==> config.mk <==
export PLATFORM = ihp-sg13g2
export DESIGN_NAME = multicycle_sequencer
export DESIGN_NICKNAME = d
export VERILOG_FILES = /design/src/rtl/ctrl_pkg.sv /design/src/rtl/op_classify.sv /design/src/rtl/multicycle_sequencer.sv
export SDC_FILE = /design/constraint.sdc
export NUM_CORES = 1
export LEC_CHECK = 0
export BUFFER_PORTS_ARGS = -buffer_cell sg13g2_buf_2
export CAP_MARGIN = 10
export CELL_PAD_IN_SITES_DETAIL_PLACEMENT = 1
export CELL_PAD_IN_SITES_GLOBAL_PLACEMENT = 1
export CORE_MARGIN = 20
export CORE_UTILIZATION = 35
export DETAILED_ROUTE_END_ITERATION = 7
export PLACE_DENSITY_LB_ADDON = 0.1
export SLEW_MARGIN = 30
export SYNTH_ARGS = -nofsm -noshare
export SYNTH_HDL_FRONTEND = slang
export SYNTH_SLANG_ARGS = --single-unit
==> constraint.sdc <==
create_clock -name clock -period 3 [get_ports clock]
set_input_delay 0.15 -clock clock [delete_from_list [all_inputs] [get_ports clock]]
set_output_delay 0.15 -clock clock [all_outputs]
set_load 0.1 [all_outputs]
==> src/rtl/ctrl_pkg.sv <==
// Shared encodings for the multicycle control FSM: opcodes, states, datapath mux
// selects and the opclass one-hot produced by op_classify.
package ctrl_pkg;

   localparam logic [5:0] OP_AND  = 6'b100000;
   localparam logic [5:0] OP_NOR  = 6'b100110;
   localparam logic [5:0] OP_NOT  = 6'b000100;
   localparam logic [5:0] OP_ROLV = 6'b000000;
   localparam logic [5:0] OP_RORV = 6'b000010;
   localparam logic [5:0] OP_NORI = 6'b001110;
   localparam logic [5:0] OP_LW   = 6'b100011;
   localparam logic [5:0] OP_SW   = 6'b101011;
   localparam logic [5:0] OP_BLEU = 6'b010000;
   localparam logic [5:0] OP_JR   = 6'b001000;
   localparam logic [5:0] OP_JAL  = 6'b000011;

   localparam logic [1:0] SRCB_REG    = 2'b00;
   localparam logic [1:0] SRCB_FOUR   = 2'b01;
   localparam logic [1:0] SRCB_IMM    = 2'b10;
   localparam logic [1:0] SRCB_IMM_SH = 2'b11;

   localparam logic [1:0] PC_ALU    = 2'b00;
   localparam logic [1:0] PC_JUMP   = 2'b01;
   localparam logic [1:0] PC_BRANCH = 2'b10;
   localparam logic [1:0] PC_REG    = 2'b11;

   typedef enum logic [3:0] {
      S_RST, S_FETCH, S_DECODE, S_EXEC, S_MEM_ADDR,
      S_MEM_ACC, S_WB, S_BRANCH, S_JUMP
   } state_t;

   typedef struct packed {
      logic rtype;
      logic itype;
      logic load;
      logic store;
      logic branch;
      logic jr;
      logic jal;
      logic illegal;
   } opclass_t;

endpackage

==> src/rtl/op_classify.sv <==
// Combinational opcode decoder: maps ins[31:26] onto exactly one opclass bit.
module op_classify
   import ctrl_pkg::*;
(
   input  logic [5:0] opcode,
   output opclass_t   opclass
);

   always_comb begin
      opclass = '0;
      case (opcode)
         OP_AND, OP_NOR, OP_NOT, OP_ROLV, OP_RORV: opclass.rtype  = 1'b1;
         OP_NORI:                                  opclass.itype  = 1'b1;
         OP_LW:                                    opclass.load   = 1'b1;
         OP_SW:                                    opclass.store  = 1'b1;
         OP_BLEU:                                  opclass.branch = 1'b1;
         OP_JR:                                    opclass.jr     = 1'b1;
         OP_JAL:                                   opclass.jal    = 1'b1;
         default:                                  opclass.illegal = 1'b1;
      endcase
   end

endmodule

==> src/rtl/multicycle_sequencer.sv <==
// Multicycle control FSM: sequences fetch/decode/execute/memory/write-back over a
// shared variable-latency memory port, with a bounded wait that aborts to FETCH.
module multicycle_sequencer
   import ctrl_pkg::*;
#(
   parameter int WAIT_LIMIT = 255
) (
   input  logic        clock,
   input  logic        reset_n,
   input  logic [31:0] ins,
   input  logic        mem_ready,
   input  logic        branch_cond,
   output logic        mem_req,
   output logic        PCWrite,
   output logic        IorD,
   output logic        IRWrite,
   output logic        memWrite,
   output logic        regWriteEnable,
   output logic        memToReg,
   output logic        regDst,
   output logic        ALUSrcA,
   output logic [1:0]  ALUSrcB,
   output logic [1:0]  PCSrc,
   output logic [4:0]  ALUControl,
   output logic        instr_done,
   output logic        illegal_op,
   output logic        mem_timeout
);

   localparam logic [7:0] LIMIT = WAIT_LIMIT[7:0];

   state_t     state_reg, state_next;
   logic [7:0] wait_cnt_reg, wait_cnt_next;
   opclass_t   cls;
   logic       timed_out;
   logic       unused_ins_bits;

   assign unused_ins_bits = ^ins[25:0];

   op_classify u_classify (
      .opcode  (ins[31:26]),
      .opclass (cls)
   );

   always_ff @(posedge clock or negedge reset_n) begin
      if (!reset_n) begin
         state_reg    <= S_RST;
         wait_cnt_reg <= 8'd0;
      end else begin
         state_reg    <= state_next;
         wait_cnt_reg <= wait_cnt_next;
      end
   end

   // The timeout cycle itself is request-free, so a late mem_ready there is ignored.
   assign timed_out = (state_reg == S_FETCH || state_reg == S_MEM_ACC) &&
                      (wait_cnt_reg == LIMIT);

   always_comb begin
      state_next     = state_reg;
      mem_req        = 1'b0;
      PCWrite        = 1'b0;
      IorD           = 1'b0;
      IRWrite        = 1'b0;
      memWrite       = 1'b0;
      regWriteEnable = 1'b0;
      memToReg       = 1'b0;
      regDst         = 1'b0;
      ALUSrcA        = 1'b0;
      ALUSrcB        = SRCB_REG;
      PCSrc          = PC_ALU;
      ALUControl     = 5'b00000;
      instr_done     = 1'b0;
      illegal_op     = 1'b0;
      mem_timeout    = 1'b0;
      case (state_reg)
         S_RST: state_next = S_FETCH;
         S_FETCH: begin
            if (timed_out) begin
               mem_timeout = 1'b1;
               state_next  = S_FETCH;
            end else begin
               mem_req = 1'b1;
               ALUSrcB = SRCB_FOUR;
               if (mem_ready) begin
                  IRWrite    = 1'b1;
                  PCWrite    = 1'b1;
                  state_next = S_DECODE;
               end
            end
         end
         S_DECODE: begin
            ALUSrcB = SRCB_IMM_SH;
            if (cls.rtype || cls.itype)     state_next = S_EXEC;
            else if (cls.load || cls.store) state_next = S_MEM_ADDR;
            else if (cls.branch)            state_next = S_BRANCH;
            else if (cls.jr || cls.jal)     state_next = S_JUMP;
            else begin
               illegal_op = 1'b1;
               state_next = S_FETCH;
            end
         end
         S_EXEC: begin
            ALUSrcA    = 1'b1;
            ALUSrcB    = cls.itype ? SRCB_IMM : SRCB_REG;
            ALUControl = ins[31:27];
            state_next = S_WB;
         end
         S_WB: begin
            regWriteEnable = 1'b1;
            memToReg       = cls.load;
            regDst         = cls.rtype;
            instr_done     = 1'b1;
            state_next     = S_FETCH;
         end
         S_MEM_ADDR: begin
            ALUSrcA    = 1'b1;
            ALUSrcB    = SRCB_IMM;
            ALUControl = ins[31:27];
            state_next = S_MEM_ACC;
         end
         S_MEM_ACC: begin
            if (timed_out) begin
               mem_timeout = 1'b1;
               state_next  = S_FETCH;
            end else begin
               mem_req  = 1'b1;
               IorD     = 1'b1;
               memWrite = cls.store;
               if (mem_ready) begin
                  if (cls.load) begin
                     state_next = S_WB;
                  end else begin
                     instr_done = 1'b1;
                     state_next = S_FETCH;
                  end
               end
            end
         end
         S_BRANCH: begin
            PCWrite    = branch_cond;
            PCSrc      = PC_BRANCH;
            instr_done = 1'b1;
            state_next = S_FETCH;
         end
         S_JUMP: begin
            PCWrite        = 1'b1;
            PCSrc          = cls.jr ? PC_REG : PC_JUMP;
            regWriteEnable = cls.jal;
            memToReg       = cls.jal;
            instr_done     = 1'b1;
            state_next     = S_FETCH;
         end
         default: state_next = S_FETCH;
      endcase
   end

   // Cleared on every state entry (and on a timeout re-entry of FETCH).
   always_comb begin
      wait_cnt_next = wait_cnt_reg;
      if (state_next != state_reg || timed_out)
         wait_cnt_next = 8'd0;
      else if (mem_req && !mem_ready)
         wait_cnt_next = wait_cnt_reg + 8'd1;
   end

endmodule

# ---- Word level (Yosys, flattened, before mapping)
# Cells that the tools add are included.
dict set report word_totals {
  ff_bits 12
  elab_cells 86
  output_inout_bits 21
}
dict set report op_classes {
  n_mux 49
  reduce_logical 14
  eq_ne 20
  addsub 1
}
# op n
set op_table {}
lappend op_table {{$mux 4} 8}
lappend op_table {{$mux 1} 28}
lappend op_table {{$eq 6x6->1 const B} 4}
lappend op_table {{$pmux 4 s5} 1}
lappend op_table {{$eq 4x3->1 const B} 4}
lappend op_table {{$mux 8} 2}
lappend op_table {{$eq 6x2->1 const B} 2}
lappend op_table {{$eq 6x4->1 const B} 2}
lappend op_table {{$add 8x1->8 const B} 1}
lappend op_table {{$eq 4x2->1 const B} 2}
lappend op_table {{$eq 8x8->1 const B} 1}
lappend op_table {{$pmux 2 s4} 1}
lappend op_table {{$eq 6x3->1 const B} 1}
lappend op_table {{$eq 6x5->1 const B} 1}
lappend op_table {{$logic_not 6->1} 1}
lappend op_table {{$pmux 1 s2} 3}
lappend op_table {{$logic_or 1x1->1} 5}
lappend op_table {{$mux 5} 1}
lappend op_table {{$reduce_or 5->1} 1}
lappend op_table {{$eq 4x1->1 const B} 1}
lappend op_table {{$eq 4x4->1 const B} 1}
lappend op_table {{$mux 2} 2}
lappend op_table {{$ne 4x4->1} 1}
lappend op_table {{$pmux 2 s2} 1}
lappend op_table {{7 further kinds} 9}

# ---- Logic depth before layout (Yosys ltp)
# Gate-level depths: netlist of run 1.
dict set report depth {
  word_depth 11
  depth_mapped 8
  ltp_nobuf 6
}

# ---- Cells and area by module
# Synthesis of run 1 repeated with hierarchy kept, for this count alone.
dict set report hier_totals {
  cells_unflattened 155
  area_unflattened_um2 2019.4
}
# mod cells_per_inst seq_area_each_um2 n_inst area_each_um2
set modules_own_cells {}
lappend modules_own_cells {multicycle_sequencer 126 587.9 1 1720.0}
lappend modules_own_cells {op_classify 29 0.0 1 299.4}

# ---- Worst setup path after synthesis of run 1
# OpenSTA, ideal clock, no wires.
dict set report synth_timing {
  kind {register to output}
  from {reg wait_cnt_reg[0]}
  to {out memWrite}
  required_ns 2.850
  path_stages_with_launch 7
  t_arrival_ns 2.161
  path_slack_ns 0.689
  path_cell_list {dfrbpq_1 -> and4_1 -> and4_1 -> a21oi_2 -> inv_1 -> nor2_1 -> and3_1}
}
dict set report synth_via {
  elab_chain_cells 4
}
# item line
set synth_lines {}
lappend synth_lines {{from (decl)} multicycle_sequencer.sv:33} ;# logic [7:0] wait_cnt_reg, wait_cnt_next;
lappend synth_lines {{from (signal assigned)} multicycle_sequencer.sv:51} ;# wait_cnt_reg <= wait_cnt_next;
lappend synth_lines {{$eq 8x8->1} multicycle_sequencer.sv:57} ;# (wait_cnt_reg == LIMIT);
lappend synth_lines {{$logic_and 1x1->1} multicycle_sequencer.sv:56} ;# assign timed_out = (state_reg == S_FETCH || state_reg == S_MEM_ACC) &&
lappend synth_lines {{$mux 1} multicycle_sequencer.sv:123} ;# if (timed_out) begin
lappend synth_lines {{$mux 1} multicycle_sequencer.sv:76} ;# case (state_reg)
lappend synth_lines {{to (decl)} multicycle_sequencer.sv:17} ;# output logic memWrite,
# Every way passes these cells.

# ---- Final worst setup path of run 1
dict set report layout_timing {
  from {reg wait_cnt_reg[0]}
  to {out PCWrite}
}
dict set report layout_via {
  elab_chain_cells 4
}
# item line
set layout_lines {}
lappend layout_lines {{$eq 8x8->1} multicycle_sequencer.sv:57}
lappend layout_lines {{$logic_and 1x1->1} multicycle_sequencer.sv:56}
lappend layout_lines {{$mux 1} multicycle_sequencer.sv:79} ;# if (timed_out) begin
lappend layout_lines {{$pmux 1 s3} multicycle_sequencer.sv:76}
lappend layout_lines {{to (decl)} multicycle_sequencer.sv:14} ;# output logic PCWrite,
# Every way passes these cells.

==> impl_metrics.py, run 1 <==
metrics = {
    "sta": {
        "drv_fanout": 0,
        "setup_slack_ps": 1360,
        "rsz0062_at_grt": "no",
        "hold_violations": 0,
        "fin_tns_setup_ps": 0,
        "finalCriticalPeriod_ps": 1640,
        "max_clock_freq_ghz": 0.611,
        "slew_violations": 0,
        "finClkSkew_ps": 2.11,
        "tightest_slew_ps": 468,
        "setup_viol": 0,
        "relSlewSlack": 0.813,
        "post-route-period-util": 0.546,
    },
    "floorplan": {
        "rows": 18,
        "die_x_um": 111,
        "nWellTaps": 0,
        "core_mm2": 0.00483,
        "chipHeight_um": 111,
        "pin_count": 57,
        "initial_core_util": 0.368,
        "die-area_mm2": 0.0124,
    },
    "clocking": {
        "cts_buffers": 3,
        "path_clk_slew_ps": 40,
        "cts_resized": 0,
        "insertion_delay_ps": 170,
        "cts_root_buf": "buf_4",
        "clock_sinks": 12,
        "clockBufferDepth": 2,
        "htree_levels": 1,
        "cts_setup_buffers": 0,
        "cts_tree": "done",
        "hold_buffers": 0,
    },
    "power_and_ir_drop": {
        "irDropWorstVdd_uv": 2550,
        "p_leak_nw": 165,
        "p_total_mw": 0.933,
        "p_per_area_mw_per_mm2": 449,
    },
    "place": {
        "portBuffers": 30,
        "gp_congestion": 0.517,
        "place_ws_ps": 1330,
        "hpwl_mm": 3.48,
        "dp_cells": 162,
    },
    "synthesis": {
        "synth-simple-area-share": 0.420,
        "postSynthCellCount": 130,
        "synth_comb_area_leader": "simple AND/OR/NAND/NOR gates",
        "yosys_warnings": 1,
        "synth-compound-area-share": 0.138,
        "ys_ff_latch": 12,
        "synth.mux.area_fraction": 0,
        "ys_types": 30,
        "seq_area_frac_synth": 0.330,
        "syn-num-nets": 166,
        "netlist_area_mm2": 0.00178,
        "postSynthAreaPerCell_um2": 13.7,
        "synth_xor_area_frac": 0.0571,
        "netlist.area_leader.share": 0.330,
        "yosysTopAreaCell": "dfrbpq_1",
        "synth_area_leaders": "dfrbpq_1, and2_1, nor2_1",
    },
    "worst_setup_path": {
        "path_class": "reg2out",
        "cp_data_required_time_ps": 2850,
        "startpoint_type": "register",
        "path_max_fanout": 5,
        "crit_path_end_kind": "output pin",
        "arrival_ps": 1490,
    },
    "layout": {
        "utilization": 0.430,
        "num_antenna_cells": 0,
        "final_common_cell": "buf_2",
        "largest_reg_flops": 8,
        "finalNetCount": 203,
        "syn_to_final_growth_pct": 16.8,
        "final_cell_mix": "buf_2, and2_1, nor2_1",
        "drive_above_1_share": 0.242,
        "final_cells": 165,
    },
    "route": {
        "post-route-drc-count": 0,
        "ant_nets": 0,
        "drt_iter0_drc": 43,
        "firstDrtPassIters": 4,
        "wl_per_cell_um": 25.6,
        "totalWireLength_mm": 4.23,
        "vias": 963,
        "via_per_inst": 5.84,
    },
    "status": {
        "status": "complete, no violations",
    },
    "min_path": {
        "hold_path_class": "in2async",
    },
    "global_routing": {
        "antenna_found_initial": 0,
        "grt_pass1_wl_mm": 6.94,
        "gr-usage-all-layers": 0.0487,
        "grt_pass1_vias": 1113,
        "grt-ovfl-total": 0,
        "grt_max_degree": 9,
    },
    "run": {
        "drv_cap": 0,
    },
}
## area by class of cell
| class | count | area, um^2 |
|---|---|---|
| fill | 368 | 2750 |
| multi-input combinational | 107 | 1090 |
| sequential | 12 | 588 |
| timing repair buffer | 35 | 308 |
| inverter | 8 | 45.4 |
| clock buffer | 3 | 43.5 |
## per-stage QoR
step,cell area (um^2),hold slack [ps]
6_report,2080,201
5_1_grt,2080,205
4_1_cts,2080,199
3_5_place_dp,2040,313
3_3_place_gp,2040,303
2_1_floorplan,1780,247
## cells by family after synthesis
family                    after synthesis
and+or+nand+nor                        77
DFF                                    12
buffers and inverters                  11
xor gates and xnor gates                7
AOI/OAI and AO/OA                      23
## synth_stat cells (all sizes together)
library cell / n
and2: 16
nor2: 13
dfrbpq: 12
inv: 8
nand2: 8
o21ai: 8
nor2b: 7
a21oi: 6
nor3: 6
nand2b: 5
nand3b: 5
xnor2: 5
a22oi: 4
nand3: 4
a221oi: 3
buf: 3
nand4: 3
nor4: 3
a21o: 2
and3: 2
and4: 2
or3: 2
xor2: 2
or4: 1
## worst max-delay path, stage by stage (launching register included)
cell and delay (ps):
dfrbpq_1 250, and4_1 240, and4_1 220, a21oi_2 110
and2_1 110, a221oi_1 150, inv_1 50, buf_2 190
## routing by layer
layer / wire, um / vias up / GRT usage
Metal5: 0 / - / 0
Metal3: 1820 / 2 / 0.0768
Metal4: 7 / 0 / 0
Metal2: 2400 / 427 / 0.124
Metal1: - / 534 / -
## report_power, final
| group | switching [mW] | total, mW | internal, mW |
|---|---|---|---|
| clock | 0.0311 | 0.0680 | 0.0367 |
| combinational | 0.431 | 0.578 | 0.147 |
| sequential | 0.0251 | 0.287 | 0.262 |
## path summary, 6_finish.rpt
path                                   endpoint  cells after the start            start  slack, ps
worst max-delay path                    PCWrite                      7  wait_cnt_reg[0]       1360
worst min-delay path            wait_cnt_reg[6]                      1          reset_n        200
worst max register to register  wait_cnt_reg[0]                      7     state_reg[2]       1400
worst min register to register  wait_cnt_reg[0]                      1  wait_cnt_reg[0]        320
max in group asynchronous          state_reg[3]                      2          reset_n       2550
min in group clock                 state_reg[1]                      3        mem_ready        220
(Power assumes the default switching activity.)
==> run 2, diff against run 1 <==
--- a/config.mk
+++ b/config.mk
@@ -5,12 +5,13 @@
 export SDC_FILE = /design/constraint.sdc
 export NUM_CORES = 1
 export LEC_CHECK = 0
+export ABC_AREA = 1
 export BUFFER_PORTS_ARGS = -buffer_cell sg13g2_buf_2
 export CAP_MARGIN = 10
 export CELL_PAD_IN_SITES_DETAIL_PLACEMENT = 1
 export CELL_PAD_IN_SITES_GLOBAL_PLACEMENT = 1
 export CORE_MARGIN = 20
-export CORE_UTILIZATION = 35
+export CORE_UTILIZATION = 32
 export DETAILED_ROUTE_END_ITERATION = 7
 export PLACE_DENSITY_LB_ADDON = 0.1
 export SLEW_MARGIN = 30
==> constraint.sdc (replaced) <==
create_clock -name clock -period 1.55 [get_ports clock]
set_input_delay 0.0775 -clock clock [delete_from_list [all_inputs] [get_ports clock]]
set_output_delay 0.0775 -clock clock [all_outputs]
set_load 0.1 [all_outputs]
==> impl_metrics.py, run 2 <==
metrics = {
    "route": {
        "post-route-drc-count": 0,
        "firstDrtPassIters": 4,
        "drt_iter0_drc": 56,
        "ant_nets": 0,
        "via_per_inst": 5.37,
        "totalWireLength_mm": 4.29,
        "vias": 983,
        "wl_per_cell_um": 23.4,
    },
    "worst_setup_path": {
        "arrival_ps": 1370,
        "crit_path_end_kind": "output pin",
        "cp_num_buf_inv": 1,
        "crit_path_top_delay_cell": "dfrbpq_2",
        "crit_family": "simple AND/OR/NAND/NOR gates",
        "path_class": "reg2out",
        "max_stage_delay_ps": 210,
        "cp_cell_sequence": "nand3_1 > nor3_2 > nand3_1 > nor2_2 > nor2_2 > nand3_1 > nand3b_1 > buf_2",
        "cpMostUsedCell": "nand3_1",
        "startpoint_type": "register",
        "path_max_fanout": 4,
        "cp_data_required_time_ps": 1470,
    },
    "place": {
        "place_ws_ps": 267,
        "hpwl_mm": 3.62,
        "placed_area_mm2": 0.00199,
        "portBuffers": 30,
        "gp_congestion": 0.550,
    },
    "synthesis": {
        "netlist_area_mm2": 0.00167,
        "yosysTopAreaCell": "dfrbpq_1",
        "yosysMostFrequentCell": "nand2_1",
        "ys_ff_latch": 12,
        "synth_comb_area_leader": "simple AND/OR/NAND/NOR gates",
        "synth_xor_area_frac": 0.0261,
        "seq_area_frac_synth": 0.353,
        "postSynthCellCount": 143,
        "netlist.area_leader.share": 0.353,
        "ys_types": 21,
        "synth-simple-area-share": 0.470,
        "ys_dominant_reg_cell": "dfrbpq_1",
        "synthTopCellsByCount": "nand2_1, inv_1, nor2_1",
        "synth-compound-area-share": 0.0729,
        "yosys_warnings": 1,
        "synth_area_leaders": "dfrbpq_1, nand2_1, nor2_1",
        "postSynthAreaPerCell_um2": 11.7,
        "synth.mux.area_fraction": 0,
        "syn-num-nets": 179,
    },
    "power_and_ir_drop": {
        "switchingPower_mw": 0.923,
        "p_per_area_mw_per_mm2": 839,
        "p_sw_frac": 0.533,
        "irDropWorstVdd_uv": 5920,
        "power_frac_comb": 0.598,
        "p_leak_nw": 167,
        "pwr-share-clk": 0.084,
        "p_int_mw": 0.808,
        "seqPwrFrac": 0.318,
    },
    "floorplan": {
        "rows": 18,
        "nWellTaps": 0,
        "core_mm2": 0.00490,
        "pin_count": 57,
        "chipHeight_um": 112,
        "initial_core_util": 0.340,
        "die-area_mm2": 0.0126,
        "die_x_um": 112,
    },
    "layout": {
        "final_common_cell": "buf_2",
        "utilization": 0.421,
        "largest_reg_flops": 8,
        "finalNetCount": 220,
        "num_antenna_cells": 0,
        "drive_above_1_share": 0.257,
        "stdcell_area_mm2": 0.00206,
        "final_cell_mix": "buf_2, nand2_1, inv_1",
        "syn_to_final_growth_pct": 23.8,
    },
    "sta": {
        "drv_fanout": 0,
        "slew_violations": 0,
        "post-route-period-util": 0.934,
        "finClkSkew_ps": 3.52,
        "setup_viol": 0,
        "setup_slack_ps": 103,
        "finalCriticalPeriod_ps": 1450,
        "relSlewSlack": 0.893,
        "max_clock_freq_ghz": 0.691,
        "fin_tns_setup_ps": 0,
        "hold_violations": 0,
        "tightest_slew_ps": 269,
    },
    "global_routing": {
        "grt_max_degree": 9,
        "gr-usage-all-layers": 0.0494,
        "antenna_found_initial": 0,
        "grt_pass1_vias": 1099,
        "grt-ovfl-total": 0,
        "grt_pass1_wl_mm": 7.01,
    },
    "clocking": {
        "clockBufferDepth": 2,
        "cts_tree": "done",
        "htree_levels": 1,
        "cts_buffers": 3,
        "cts_root_buf": "buf_4",
        "clock_sinks": 12,
        "insertion_delay_ps": 170,
        "path_clk_slew_ps": 40,
    },
    "status": {
        "status": "complete, no violations",
    },
    "run": {
        "drv_cap": 0,
    },
    "min_path": {
        "hold_path_class": "in2async",
    },
}
run 2: area by class of cell:
class / instances / area (um^2)
fill: 390 / 2830
multi-input combinational: 107 / 967
clock buffer: 4 / 50.8
timing repair buffer: 36 / 321
inverter: 24 / 132
sequential: 12 / 593
run 2: logic make-up (layout without fill, tap and decap cells):
| kind of cell | count (synthesis) | after routing |
|---|---|---|
| DFF | 12 | 12 |
| buffers and inverters | 24 | 64 |
| xor gates and xnor gates | 3 | 3 |
| AOI/OAI and AO/OA | 13 | 13 |
| and+or+nand+nor | 91 | 91 |
run 2: metrics by stage:
step                power (mW)  hold WS, ps  cells
floorplan                 1.37          175    143
global placement          1.59          300    177
detailed placement        1.60          312    177
CTS                       1.75          136    181
global route              1.82          137    183
finish                    1.73          133    183
run 2: power by group through the flow:
stage / Combinational (mW) / Sequential, mW / Clock, mW
6_report: 1.04 / 0.550 / 0.145
2_1_floorplan: 0.831 / 0.541 / 0
3_5_place_dp: 1.05 / 0.556 / 0
3_3_place_gp: 1.03 / 0.554 / 0
5_1_grt: 1.10 / 0.557 / 0.159
4_1_cts: 1.05 / 0.550 / 0.148
run 2: metal layers:
layer,routed length [um],global-route usage
Metal5,0,0
Metal4,0,0
Metal3,1890,0.0756
Metal2,2400,0.129
run 2: worst register-to-register path: stages, from the launching register on:
cell	delay, ps
dfrbpq_1	290
inv_1	150
nand2_1	110
inv_1	70
o21ai_1	60
nand2_1	70
nor2_1	80
nand2_2	60
nor2_2	60
nand2_2	120
nor2b_1	80
run 2: final timing paths:
kind                                 start               to  slack, ps  cells after the start
setup / recovery           wait_cnt_reg[0]          PCWrite        100                      8
hold / removal                     reset_n  wait_cnt_reg[1]        130                      1
setup reg to reg              state_reg[0]  wait_cnt_reg[4]        270                     10
hold reg to reg            wait_cnt_reg[0]  wait_cnt_reg[0]        340                      2
max in group asynchronous          reset_n     state_reg[2]       1140                      2
min in group clock               mem_ready     state_reg[1]        160                      3
run 2: repair_timing:
item                                    4_1_cts  5_1_grt
setup buffers                                 0        2
endpoints found under the setup margin        0        2
hold buffers                                  0        0
resized for setup                             0        1
